## config.mk

```make
export PLATFORM = ihp-sg13g2
export DESIGN_NAME = instr_mem_loader_flat
export DESIGN_NICKNAME = d
export VERILOG_FILES = /design/src/rtl/instr_mem_loader_if.sv /design/src/rtl/instr_mem_loader.sv /design/src/flat_wrapper.sv
export SDC_FILE = /design/constraint.sdc
export NUM_CORES = 1
export LEC_CHECK = 0
export BUFFER_PORTS_ARGS = -buffer_cell sg13g2_buf_2
export CAP_MARGIN = 10
export CORE_MARGIN = 22
export CORE_UTILIZATION = 26
export CTS_CLUSTER_DIAMETER = 200
export DETAILED_ROUTE_END_ITERATION = 6
export PLACE_DENSITY = 0.47
export SYNTH_ARGS = -nofsm -noshare
export SYNTH_HDL_FRONTEND = slang
export SYNTH_SLANG_ARGS = --single-unit
```

## constraint.sdc

```tcl
create_clock -name clk -period 5.1 [get_ports clk]
set_input_delay 1.02 -clock clk [delete_from_list [all_inputs] [get_ports clk]]
set_output_delay 1.02 -clock clk [all_outputs]
set_load 0.03 [all_outputs]
```

## src/rtl/instr_mem_loader_if.sv

```systemverilog
// Byte-stream input and instruction-RAM write port of the boot-time
// instruction memory loader. The loader uses the slave modport; the
// stream source / RAM model uses the master modport.
interface instr_mem_loader_if #(
   parameter int ADDR_W = 16
);
   logic [7:0]        in_data;
   logic              in_valid;
   logic              in_ready;
   logic              mem_we;
   logic [ADDR_W-1:0] mem_addr;
   logic [15:0]       mem_wdata;

   // Stream source and RAM side.
   modport master (
      output in_data,
      output in_valid,
      input  in_ready,
      input  mem_we,
      input  mem_addr,
      input  mem_wdata
   );

   // Loader side.
   modport slave (
      input  in_data,
      input  in_valid,
      output in_ready,
      output mem_we,
      output mem_addr,
      output mem_wdata
   );
endinterface

```

## src/rtl/instr_mem_loader.sv

```systemverilog
// Boot-time instruction memory loader.
// Accepts a byte stream (count_hi, count_lo, count x {word_hi, word_lo}),
// assembles big-endian 16-bit words and writes them to the instruction RAM
// at byte addresses 0, 2, 4, ... while holding the CPU in reset.
// Optional feature macro: INSTR_MEM_LOADER_CHECKSUM_EN adds a trailing
// checksum byte that must equal the XOR of every preceding stream byte.
module instr_mem_loader #(
   parameter int ADDR_W    = 16,
   parameter int MAX_WORDS = 256
) (
   input  logic              clk,
   input  logic              rst,
   instr_mem_loader_if.slave bus,
   input  logic              start,
   output logic              cpu_hold,
   output logic              done,
   output logic              error,
   output logic [15:0]       words_loaded
);

   typedef enum logic [2:0] {
      CNT_HI,
      CNT_LO,
      W_HI,
      W_LO,
      WRITE,
`ifdef INSTR_MEM_LOADER_CHECKSUM_EN
      CHK,
`endif
      DONE,
      ERR
   } state_t;

   // Where the loader goes once the last word (or an empty image) is done.
`ifdef INSTR_MEM_LOADER_CHECKSUM_EN
   localparam state_t AFTER_LAST = CHK;
`else
   localparam state_t AFTER_LAST = DONE;
`endif

   // One extra bit so a header count of 0xFFFF compares cleanly.
   localparam logic [16:0] MAX_COUNT = 17'(MAX_WORDS);

   state_t            state;
   state_t            state_next;
   logic              armed;       // low only until the first clock after reset
   logic [15:0]       count;       // word count from the header
   logic [15:0]       wdata;       // word being assembled
   logic [ADDR_W-1:0] addr;        // byte address of the next write
   logic [15:0]       words;       // words written so far
`ifdef INSTR_MEM_LOADER_CHECKSUM_EN
   logic [7:0]        xor_acc;     // running XOR of accepted header/data bytes
`endif

   logic              ready_state;
   logic              xfer;
   logic              rearm;
   logic [15:0]       count_full;
   logic              last_word;

   // Byte acceptance happens only in the receiving states, and never in the
   // cycle right after reset release.
   always_comb begin
      // NOTE: every signal driven from a combinational block gets a default
      // first; a path that leaves it unassigned would infer a latch.
      ready_state = 1'b0;
      case (state)
         CNT_HI, CNT_LO, W_HI, W_LO: ready_state = 1'b1;
`ifdef INSTR_MEM_LOADER_CHECKSUM_EN
         CHK:                        ready_state = 1'b1;
`endif
         default:                    ready_state = 1'b0;
      endcase
   end

   assign bus.in_ready = armed & ready_state;
   assign xfer         = bus.in_valid & bus.in_ready;
   assign rearm        = start & ((state == DONE) || (state == ERR));
   assign count_full   = {count[15:8], bus.in_data};
   assign last_word    = ((words + 16'd1) == count);

   // State register.
   always_ff @(posedge clk or posedge rst) begin
      // NOTE: sequential state is updated with non-blocking assignments so
      // every register samples the values from before the clock edge.
      if (rst) begin
         state <= CNT_HI;
      end else begin
         state <= state_next;
      end
   end

   // Next-state decision from the current state and the accepted byte.
   always_comb begin
      state_next = state;
      case (state)
         CNT_HI: begin
            if (xfer) state_next = CNT_LO;
         end
         CNT_LO: begin
            if (xfer) begin
               if ({1'b0, count_full} > MAX_COUNT) begin
                  state_next = ERR;
               end else if (count_full == 16'd0) begin
                  state_next = AFTER_LAST;
               end else begin
                  state_next = W_HI;
               end
            end
         end
         W_HI: begin
            if (xfer) state_next = W_LO;
         end
         W_LO: begin
            if (xfer) state_next = WRITE;
         end
         WRITE: begin
            state_next = last_word ? AFTER_LAST : W_HI;
         end
`ifdef INSTR_MEM_LOADER_CHECKSUM_EN
         CHK: begin
            if (xfer) state_next = (bus.in_data == xor_acc) ? DONE : ERR;
         end
`endif
         DONE, ERR: begin
            if (start) state_next = CNT_HI;
         end
         default: begin
            state_next = CNT_HI;
         end
      endcase
   end

   // Datapath: header count, word assembly, address/word counters.
   always_ff @(posedge clk or posedge rst) begin
      if (rst) begin
         armed <= 1'b0;
         count <= '0;
         wdata <= '0;
         addr  <= '0;
         words <= '0;
      end else begin
         armed <= 1'b1;
         if (xfer) begin
            case (state)
               CNT_HI:  count[15:8] <= bus.in_data;
               CNT_LO:  count[7:0]  <= bus.in_data;
               W_HI:    wdata[15:8] <= bus.in_data;
               W_LO:    wdata[7:0]  <= bus.in_data;
               default: ;
            endcase
         end
         if (state == WRITE) begin
            words <= words + 16'd1;
            addr  <= addr + ADDR_W'(2);
         end
         if (rearm) begin
            words <= '0;
            addr  <= '0;
         end
      end
   end

`ifdef INSTR_MEM_LOADER_CHECKSUM_EN
   // Running XOR over every accepted byte before the checksum byte itself.
   always_ff @(posedge clk or posedge rst) begin
      if (rst) begin
         xor_acc <= '0;
      end else if (rearm) begin
         xor_acc <= '0;
      end else if (xfer && (state != CHK)) begin
         xor_acc <= xor_acc ^ bus.in_data;
      end
   end
`endif

   // Outputs decoded from state and the datapath registers.
   always_comb begin
      bus.mem_we    = (state == WRITE);
      bus.mem_addr  = addr;
      bus.mem_wdata = wdata;
      cpu_hold      = (state != DONE);
      done          = (state == DONE);
      error         = (state == ERR);
      words_loaded  = words;
   end

endmodule

```

## src/flat_wrapper.sv

```systemverilog
// flat-port wrapper written by rule: the top's interface ports become plain ports
module instr_mem_loader_flat 
#(
   parameter int ADDR_W    = 16,
   parameter int MAX_WORDS = 256
)
  (clk, rst, start, cpu_hold, done, error, words_loaded, bus_in_data, bus_in_valid, bus_in_ready, bus_mem_we, bus_mem_addr, bus_mem_wdata);
  instr_mem_loader_if #(.ADDR_W(ADDR_W)) bus_i ();
  input  logic clk;
  input  logic rst;
  input  logic start;
  output logic cpu_hold;
  output logic done;
  output logic error;
  output logic [15:0] words_loaded;
  input wire logic [$bits(bus_i.in_data)-1:0] bus_in_data;
  input wire logic [$bits(bus_i.in_valid)-1:0] bus_in_valid;
  output wire logic [$bits(bus_i.in_ready)-1:0] bus_in_ready;
  output wire logic [$bits(bus_i.mem_we)-1:0] bus_mem_we;
  output wire logic [$bits(bus_i.mem_addr)-1:0] bus_mem_addr;
  output wire logic [$bits(bus_i.mem_wdata)-1:0] bus_mem_wdata;
  assign bus_i.in_data = bus_in_data;
  assign bus_i.in_valid = bus_in_valid;
  assign bus_in_ready = bus_i.in_ready;
  assign bus_mem_we = bus_i.mem_we;
  assign bus_mem_addr = bus_i.mem_addr;
  assign bus_mem_wdata = bus_i.mem_wdata;
  instr_mem_loader #(.ADDR_W(ADDR_W), .MAX_WORDS(MAX_WORDS)) u_core (.clk(clk), .rst(rst), .bus(bus_i), .start(start), .cpu_hold(cpu_hold), .done(done), .error(error), .words_loaded(words_loaded));
endmodule
```

==> impl_metrics.csv, run 1 <==
group,metric,value,unit
outcome,violations,"max-fanout violations",
routing,via_per_inst,6.09,
critical_path,ff2ff_path_depth,8,
cts,clk_pin_slew,30,ps
critical_path,required,4080,ps
cts,clk_latency,290,ps
critical_path,startpoint,"u_core.state[2]",
layout,drive_above_1_share,19.3,%
cts,clock_path_buffers,2,
cts,cts_buffers,17,
job,maxCapViolCount,0,
routing,wl_metal2,7000,um
floorplan,taps,0,
critical_path,worst_setup_path_end_kind,"primary output",
sta,grt_setup_unrepaired,"no",
sta,layout_min_cycle_time,2170,ps
sta,fin_tns_setup,0,ps
sta,report.final.setup_viol,0,
sta,finClkSkew,3.64,ps
power,power.share.switching,29.3,%
cts,cts_sinks,67,
grt,grt_antenna_before_repair,0,
sta,fin_ws,2930,ps
floorplan,core,24100,um2
critical_path,path_cells,"buf_1, nor2b_1, and2_1, buf_2",
layout,nets,458,
sta,max_freq,461,MHz
routing,vias,2783,
cts,cts_hold_buf,0,
place,preCtsSetupSlack,2960,ps
routing,wl_per_cell,30.0,um
grt,overflow,0,
outcome,status,"finished, violations left",
sta,worstMarginPinSlew,513,ps
critical_path,worstReg2RegEnd,"u_core.state[1]",
cts,postCtsSetupBuffers,0,
power,power.switching,0.000760,W
logic_synthesis,avgSynthCellArea,17.9,um2
critical_path,cp-endpoint,"error",
floorplan,dieHeight,200,um
critical_path,worst-setup-path-type,"register to primary output",
logic_synthesis,synth.cell_area,6310,um2
power,power_frac_seq,46.0,%
critical_path,timing.rr.start,"u_core.words_loaded[5]",
cts,htreeDepth,4,
critical_path,cp_top_family,"simple AND/OR/NAND/NOR gates",
layout,fillCellCount,1582,
layout,multi_input_area,2820,um2
routing,wl_metal3,6500,um
logic_synthesis,yosys.area.top_type,"dfrbpq_1",
floorplan,ios,65,
floorplan,dieWidth,200,um
layout,area_delta_synth_final,23.1,%
logic_synthesis,netlist_instances,352,
sta,drv_fanout,1,
floorplan,die_area,39900,um2
place,port_buffers,63,
routing,drtAntennaViolNets,0,
sta,hold_viol_final,0,
critical_path,cp_max_fo,8,
logic_synthesis,synth_top_area_share,52.0,%
critical_path,cp-start-kind,"register",
place,place_congestion,0.506,
power,pwr-share-comb,28.0,%
floorplan,start_util,26.2,%
sta,drv_slew,0,
power,vdd_ir_drop_max,3.26,mV
grt,first_global_vias,3067,
logic_synthesis,yosysSeqAreaShare,52.0,%
critical_path,cp.buffers_inverters,2,
layout,register_area,3280,um2
power,powerDensity,333,nW/um2
logic_synthesis,synth_warnings,1,
routing,dr.first_iter.drc_count,124,
layout,layout.cells.most_common,"dfrbpq_1",
worst_hold_path,min_path_type,"register to register",
grt,grt_max_degree,17,
routing,first_pass_iters,4,
logic_synthesis,ys_seq_elements,67,
sta,min_period_over_period,42.6,%
critical_path,arrival,1150,ps
place,dp_hpwl,10700,um
logic_synthesis,synth_nets,364,
layout,antenna_cells,0,
power,p_int,0.00183,W
floorplan,num_rows,41,
critical_path,critPathSlowestCell,"nor2b_1",
sta,slew_headroom,79.5,%
routing,drt-total-wl,13700,um
routing,drc,0,
grt,grt_pass1_wl,21400,um
layout,final_cell_mix,"67 x dfrbpq_1, 63 x buf_2, 38 x o21ai_1",
cts,cts_resized,0,
cts,cts_tree,"done",
critical_path,cp_num_cells,4,
logic_synthesis,ys_top_cells_by_area,"dfrbpq_1 52%, mux2_1 9.5%, o21ai_1 5.5%",
routing,wl_metal4,220,um
critical_path,slowest_delay,210,ps
cts,ctsRootBufferMaster,"buf_8",
logic_synthesis,yosysUniqueCellTypes,33,
grt,grt_usage,4.89,%
critical_path,reg2reg_slack,3230,ps
power,leakage,1070,nW
power,pwr-share-clk,26.1,%
[kinds of logic after synthesis]
family / after synthesis / synth area share (%)
compound gates: 60 / 9.05
buf+inv: 27 / 3.08
mux: 33 / 9.49
simple gates: 135 / 19.7
xor+xnor: 28 / 6.44
flops: 67 / 52.0
other cells: 2 / 0.230
[state kept, by name, indices dropped and copies added (netlist names)]
register / count
u_core.state: 3
u_core.words_loaded: 16
u_core.bus.mem_addr: 15
u_core.armed: 1
u_core.bus.mem_wdata: 16
u_core.count: 16
[final cells by class]
class / count / area share, %
Clock buffer: 17 / 9.65
Clock inverter: 13 / 0.911
Inverter: 14 / 0.981
Multi-Input combinational cell: 256 / 36.3
Sequential cell: 67 / 42.3
Tie cell: 2 / 0.187
Timing Repair Buffer: 88 / 9.69
[metal layers]
metal   part of all wire [%]  up-vias  global-route usage (%)
Metal5                     0        -                       0
Metal4                   1.6        0                       0
Metal3                    47       43                    8.16
Metal2                    51     1266                    11.8
Metal1                     -     1474                       -
[synth_stat cells (all sizes together)]
cell type	count
nand4	9
o21ai	38
a21oi	13
tiehi	1
and4	2
nand3b	2
and2	4
xor2	14
and3	6
inv	14
or2	1
nor3	9
or4	4
a21o	4
a221oi	1
nand3	12
xnor2	14
dfrbpq	67
mux2	33
a22oi	4
nand2b	5
nand2	28
nor2	35
nor4	7
nor2b	11
tielo	1
buf	13
[worst reg2reg max path, delay by kind of cell (launching register included)]
family	cells	stage delay, ps
AO/OA/AOI/OAI	2	240
XOR/XNOR	1	150
flip-flops	1	260
buffers and inverters	1	200
AND/OR/NAND/NOR	4	910
[metrics by stage]
stage	instance area, um2	instances	utilization [%]	total power (W)	hold WS (ps)
2_1_floorplan	6310	352	-	0.00168	290
3_3_place_gp	6950	427	28.8	0.00193	308
3_5_place_dp	6950	427	28.8	0.00194	312
4_1_cts	7770	457	32.2	0.00262	319
5_1_grt	7770	457	32.2	0.00273	327
6_report	7770	457	32.2	0.00259	316
[worst min path at each step]
stage | depth (start not counted) | slack (ps) | to | from
after global placement | 1 | 310 | u_core.bus.mem_wdata[0] | u_core.bus.mem_wdata[0]
after CTS | 1 | 320 | u_core.bus.mem_wdata[0] | u_core.bus.mem_wdata[0]
final | 1 | 320 | u_core.bus.mem_wdata[0] | u_core.bus.mem_wdata[0]
after global routing | 1 | 330 | u_core.bus.mem_wdata[9] | u_core.bus.mem_wdata[9]
after detailed placement | 1 | 310 | u_core.bus.mem_wdata[0] | u_core.bus.mem_wdata[0]
after floorplan | 2 | 290 | u_core.count[5] | u_core.count[5]
[power by group through the flow]
stage / registers (W) / clock network (W) / logic, W
finish: 0.00119 / 0.000675 / 0.000724
global route: 0.00122 / 0.000710 / 0.000797
CTS: 0.00120 / 0.000686 / 0.000737
detailed placement: 0.00120 / 0 / 0.000738
global placement: 0.00120 / 0 / 0.000729
floorplan: 0.00131 / 0 / 0.000367
Note: power is estimated with default switching activity, not from simulation.
==> run 2: changes to the inputs <==
--- a/config.mk
+++ b/config.mk
@@ -5,13 +5,14 @@
 export SDC_FILE = /design/constraint.sdc
 export NUM_CORES = 1
 export LEC_CHECK = 0
+export ABC_AREA = 1
 export BUFFER_PORTS_ARGS = -buffer_cell sg13g2_buf_2
 export CAP_MARGIN = 10
 export CORE_MARGIN = 22
 export CORE_UTILIZATION = 26
 export CTS_CLUSTER_DIAMETER = 200
 export DETAILED_ROUTE_END_ITERATION = 6
-export PLACE_DENSITY = 0.47
+export PLACE_DENSITY = 0.49
 export SYNTH_ARGS = -nofsm -noshare
 export SYNTH_HDL_FRONTEND = slang
 export SYNTH_SLANG_ARGS = --single-unit
==> constraint.sdc (replaced) <==
create_clock -name clk -period 1.9 [get_ports clk]
set_input_delay 0.38 -clock clk [delete_from_list [all_inputs] [get_ports clk]]
set_output_delay 0.38 -clock clk [all_outputs]
set_load 0.03 [all_outputs]
==> impl_metrics.csv, run 2 <==
group,metric,value,unit
layout,area_delta_synth_final,27.0,%
routing,drtAntennaViolNets,0,
critical_path,path_cells,"nand2_2, nor3_2, nand4_1, nor3_2, nand4_1, nor3_2, xnor2_1, xor2_1, nand4_1, nand2_1, nor2_1, a21oi_1",
logic_synthesis,ys_seq_elements,67,
sta,finClkSkew,10.1,ps
grt,grt_max_degree,17,
place,dp_hpwl,10400,um
worst_hold_path,min_from,"bus_in_data[2]",
cts,cts_buffers,17,
worst_hold_path,min_path_cells,3,
logic_synthesis,yosysSeqAreaShare,54.4,%
logic_synthesis,ys_top_cells_by_area,"dfrbpq_1 54%, nand2_1 8.4%, nor2_1 6.1%",
layout,multi_input_area,2400,um2
layout,nets,516,
layout,fillCellCount,1535,
logic_synthesis,synthFlopType,"dfrbpq_1",
routing,vias,2891,
routing,wl_metal3,5540,um
logic_synthesis,netlist_instances,390,
cts,ctsRootBufferMaster,"buf_8",
sta,slew_headroom,84.7,%
routing,drc,0,
routing,wl_per_cell,25.8,um
floorplan,num_rows,40,
floorplan,die_area,38600,um2
critical_path,cp-start-kind,"register",
power,leakage,999,nW
floorplan,core,23000,um2
critical_path,timing.rr.start,"u_core.words_loaded[0]",
sta,hold_viol_final,0,
cts,cts_tree,"done",
sta,min_period_over_period,99.9,%
place,port_buffers,63,
routing,wl_metal2,7480,um
layout,antenna_cells,0,
cts,clk_pin_slew,30,ps
floorplan,ios,65,
critical_path,slowest_delay,200,ps
critical_path,arrival,2060,ps
floorplan,dieHeight,196,um
layout,final_cell_mix,"69 x nand2_1, 67 x buf_2, 63 x dfrbpq_1",
floorplan,dieWidth,196,um
grt,grt_pass1_wl,20500,um
logic_synthesis,synth.cell_area,6040,um2
sta,worstMarginPinSlew,383,ps
logic_synthesis,synth_comb_area_leader,"simple AND/OR/NAND/NOR gates",
logic_synthesis,synth_commonest_cells,"70 x nand2_1, 67 x dfrbpq_1, 51 x nor2_1",
sta,grt_setup_unrepaired,"yes",
critical_path,worst-setup-path-type,"register to register",
job,maxCapViolCount,0,
logic_synthesis,synth_xor_area_share,4.33,%
logic_synthesis,synth_nets,402,
grt,overflow,0,
layout,layout.cells.most_common,"nand2_1",
sta,max_freq,527,MHz
cts,clk_latency,290,ps
logic_synthesis,synth.mux.area_fraction,0,%
logic_synthesis,synth-simple-area-share,24.9,%
logic_synthesis,yosys.area.top_type,"dfrbpq_1",
logic_synthesis,avgSynthCellArea,15.5,um2
sta,layout_min_cycle_time,1900,ps
sta,drv_fanout,1,
grt,first_global_vias,2962,
routing,dr.first_iter.drc_count,97,
power,vdd_ir_drop_max,14.3,mV
grt,grt_usage,4.76,%
cts,cts_hold_buf,0,
worst_hold_path,min_path_type,"input pin to register",
routing,drt-total-wl,13300,um
grt,grt_antenna_before_repair,0,
routing,wl_metal4,249,um
sta,report.final.setup_viol,0,
cts,cts_sinks,67,
routing,via_per_inst,5.61,
sta,drv_slew,0,
critical_path,ff2ff_path_depth,12,
layout,final_cell_area,7670,um2
sta,fin_tns_setup,0,ps
logic_synthesis,synth.most_common_cell,"nand2_1",
critical_path,startpoint,"u_core.words_loaded[0]",
place,place_congestion,0.493,
outcome,status,"finished, violations left",
floorplan,start_util,26.2,%
critical_path,required,2060,ps
layout,register_area,3290,um2
critical_path,reg2reg_slack,3,ps
place,post_dp_cell_area,6760,um2
layout,drive_above_1_share,20.0,%
routing,first_pass_iters,5,
critical_path,cp_max_fo,4,
cts,htreeDepth,4,
floorplan,taps,0,
logic_synthesis,synth_top_area_share,54.4,%
logic_synthesis,synth_compound_area_share,10.4,%
outcome,violations,"max-fanout violations",
logic_synthesis,yosysUniqueCellTypes,27,
logic_synthesis,synth_warnings,1,
power,powerDensity,799,nW/um2
critical_path,worst_setup_path_end_kind,"register",
cts,clock_path_buffers,2,
critical_path,critPathSlowestCell,"dfrbpq_2",
-- run 2: path summary, 6_finish.rpt --
kind / end
max in group asynchronous: u_core.bus.mem_wdata[11]
setup reg to reg: u_core.state[0]
min in group asynchronous: u_core.bus.mem_wdata[7]
setup / recovery: u_core.state[0]
hold reg to reg: u_core.bus.mem_addr[13]
hold / removal: u_core.count[2]
-- run 2: area by class of cell --
class / count / share of cell area [%]
Clock buffer: 17 / 9.78
Clock inverter: 13 / 0.923
Inverter: 44 / 3.22
Multi-Input combinational cell: 268 / 31.2
Sequential cell: 67 / 42.9
Tie cell: 2 / 0.189
Timing Repair Buffer: 104 / 11.7
-- run 2: per-stage QoR --
step	std cells	worst slack, ps	utilization [%]	power (W)	hold WS, ps
after floorplan	390	59.5	-	0.00381	288
after detailed placement	476	7.58	29.4	0.00433	293
after global routing	515	-193	33.3	0.00646	247
final	515	2.52	33.3	0.00613	267
after global placement	476	46.4	29.4	0.00432	293
after CTS	506	32.5	33.0	0.00616	255
-- run 2: kinds of logic after synthesis --
| logic type | Yosys count |
|---|---|
| and+or+nand+nor | 182 |
| other | 2 |
| AOI/OAI and AO/OA | 68 |
| DFF | 67 |
| buffers and inverters | 53 |
| xor gates and xnor gates | 18 |
-- run 2: critical path, delay by kind of cell (launching register included) --
kind,cells,cell delay [ps]
xor gates and xnor gates,2,330
DFF,1,200
AOI/OAI and AO/OA,1,70
and+or+nand+nor,9,1180
-- run 2: layer usage --
| layer | share of wire (%) | track usage, % |
|---|---|---|
| Metal5 | 0.045 | 0 |
| Metal4 | 1.9 | 0.150 |
| Metal3 | 42 | 7.25 |
| Metal2 | 56 | 12.2 |
-- run 2: what timing repair did --
action / 4_1_cts / 5_1_grt
cloned: 0 / 0
pin swaps: 0 / 10
endpoints found under the setup margin: 1 / 3
hold endpoints to repair: 0 / 0
setup buffers: 0 / 9
resized for setup: 1 / 7
-- run 2: power breakdown --
part           switching [W]  internal, W  total, W
registers           0.000255      0.00259   0.00285
clock network       0.000530      0.00128   0.00181
logic               0.000939     0.000534   0.00147
total                0.00172      0.00440   0.00613
==> run 3: changes to the inputs <==
--- a/config.mk
+++ b/config.mk
@@ -10,9 +10,7 @@
 export CAP_MARGIN = 10
 export CORE_MARGIN = 22
 export CORE_UTILIZATION = 26
-export CTS_CLUSTER_DIAMETER = 200
 export DETAILED_ROUTE_END_ITERATION = 6
-export PLACE_DENSITY = 0.49
 export SYNTH_ARGS = -nofsm -noshare
 export SYNTH_HDL_FRONTEND = slang
 export SYNTH_SLANG_ARGS = --single-unit
==> impl_metrics.csv, run 3 (same netlist as run 2, synthesis figures left out) <==
group,metric,value,unit
cts,clock_path_buffers,2,
job,maxCapViolCount,0,
routing,via_per_inst,5.68,
routing,drc,0,
sta,drv_fanout,1,
power,power.switching,0.00172,W
routing,vias,2982,
layout,nets,526,
sta,layout_min_cycle_time,1850,ps
sta,fin_ws,49.4,ps
layout,drive_above_1_share,19.2,%
layout,area_delta_synth_final,27.9,%
sta,worstMarginPinSlew,478,ps
critical_path,critPathSlowestCell,"dfrbpq_2",
cts,htreeDepth,4,
layout,antenna_cells,0,
floorplan,start_util,26.2,%
critical_path,cp_num_cells,13,
cts,cts_hold_buf,0,
grt,grt_antenna_before_repair,0,
worst_hold_path,min_from,"bus_in_data[5]",
cts,clk_pin_slew,30,ps
floorplan,dieHeight,196,um
sta,min_period_over_period,97.4,%
critical_path,path_cells,"inv_1, nor3_2, nand4_1, buf_2, nor3_2, nand4_1, nor3_2, xnor2_1, xor2_1, nand4_1, nand2_1, nor2_1, a21oi_1",
power,powerDensity,794,nW/um2
sta,hold_viol_final,0,
sta,whs,265,ps
power,pwr-share-clk,29.3,%
floorplan,taps,0,
floorplan,die_area,38600,um2
critical_path,cp.buffers_inverters,2,
layout,final_cell_mix,"69 x nand2_1, 67 x buf_2, 63 x dfrbpq_1",
routing,wl_metal4,360,um
cts,clk_latency,290,ps
routing,drtAntennaViolNets,0,
worst_hold_path,min_path_cells,3,
routing,wl_per_cell,25.2,um
outcome,status,"finished, violations left",
cts,cts_sinks,67,
cts,ctsRootBufferMaster,"buf_8",
grt,grt_max_degree,17,
sta,slew_headroom,80.9,%
routing,wl_metal2,7400,um
critical_path,cp_top_family,"simple AND/OR/NAND/NOR gates",
grt,overflow,0,
routing,wl_metal3,5490,um
worst_hold_path,min_path_type,"input pin to register",
layout,layout.cells.most_common,"nand2_1",
cts,cts_buffers,17,
power,leakage,999,nW
floorplan,num_rows,40,
sta,grt_setup_unrepaired,"yes",
floorplan,core,23000,um2
routing,dr.first_iter.drc_count,170,
critical_path,worst-setup-path-type,"register to register",
layout,fin_util,33.6,%
power,power.share.switching,28.1,%
place,port_buffers,63,
sta,drv_slew,0,
grt,grt_pass1_wl,20100,um
critical_path,timing.rr.start,"u_core.words_loaded[2]",
critical_path,slowest_delay,200,ps
critical_path,worst_setup_path_end_kind,"register",
routing,first_pass_iters,4,
place,dp_hpwl,10300,um
grt,first_global_vias,3002,
cts,cts_tree,"done",
power,pwr-share-comb,24.2,%
sta,report.final.setup_viol,0,
critical_path,startpoint,"u_core.words_loaded[2]",
power,power_frac_seq,46.5,%
floorplan,ios,65,
critical_path,cp-start-kind,"register",
power,vdd_ir_drop_max,24.7,mV
grt,grt_usage,4.68,%
outcome,violations,"max-fanout violations",
sta,finClkSkew,8.57,ps
critical_path,arrival,2020,ps
place,preCtsSetupSlack,43.5,ps
critical_path,cp_max_fo,5,
sta,max_freq,540,MHz
place,place_congestion,0.504,
critical_path,required,2070,ps
routing,drt-total-wl,13200,um
floorplan,dieWidth,196,um
power,p_int,0.00441,W
critical_path,ff2ff_path_depth,13,
## run 3: worst paths after layout
kind | endpoint | slack, ps
setup / recovery | u_core.state[0] | 50
hold / removal | u_core.count[5] | 270
setup reg to reg | u_core.state[0] | 50
hold reg to reg | u_core.words_loaded[13] | 300
max in group asynchronous | u_core.armed | 1020
min in group asynchronous | u_core.count[8] | 530
## run 3: worst register-to-register path, delay by kind of cell (launching register included)
| family | cells | stage delay, ps |
|---|---|---|
| AO/OA/AOI/OAI | 1 | 60 |
| XOR/XNOR | 2 | 320 |
| buffers and inverters | 2 | 180 |
| flip-flops | 1 | 200 |
| AND/OR/NAND/NOR | 8 | 970 |
## run 3: repair_timing
action | 4_1_cts | 5_1_grt
gates resized for setup | 0 | 7
setup buffers | 0 | 19
hold endpoints to repair | 0 | 0
endpoints found under the setup margin | 0 | 3
## run 3: layer usage
metal / track usage [%] / vias up / part of all wire, %
Metal2: 12.1 / 1336 / 56
Metal1: - / 1584 / -
Metal3: 7.10 / 62 / 41
Metal5: 0 / - / 0
Metal4: 0.0924 / 0 / 2.7
## run 3: area by class of cell
class	count	area [um2]
multi-input combinational	268	2400
sequential	67	3290
inverter	44	245
timing repair buffer	114	956
clock inverter	13	70.8
tie	2	14.5
fill	1505	15300
clock buffer	17	749
## run 3: power groups by stage
stage	logic (W)	clock network [W]	registers [W]
after floorplan	0.000737	0	0.00307
after global routing	0.00166	0.00190	0.00289
after CTS	0.00148	0.00183	0.00285
final	0.00148	0.00179	0.00285
after detailed placement	0.00148	0	0.00286
after global placement	0.00144	0	0.00284
## run 3: per-stage QoR
stage / instance area (um2) / power, W / setup TNS, ps / cells
after global placement: 6740 / 0.00429 / 0 / 476
final: 7720 / 0.00613 / 0 / 525
after floorplan: 6040 / 0.00381 / 0 / 390
after CTS: 7560 / 0.00616 / 0 / 506
after global routing: 7720 / 0.00645 / -56.2 / 525
after detailed placement: 6740 / 0.00433 / 0 / 476
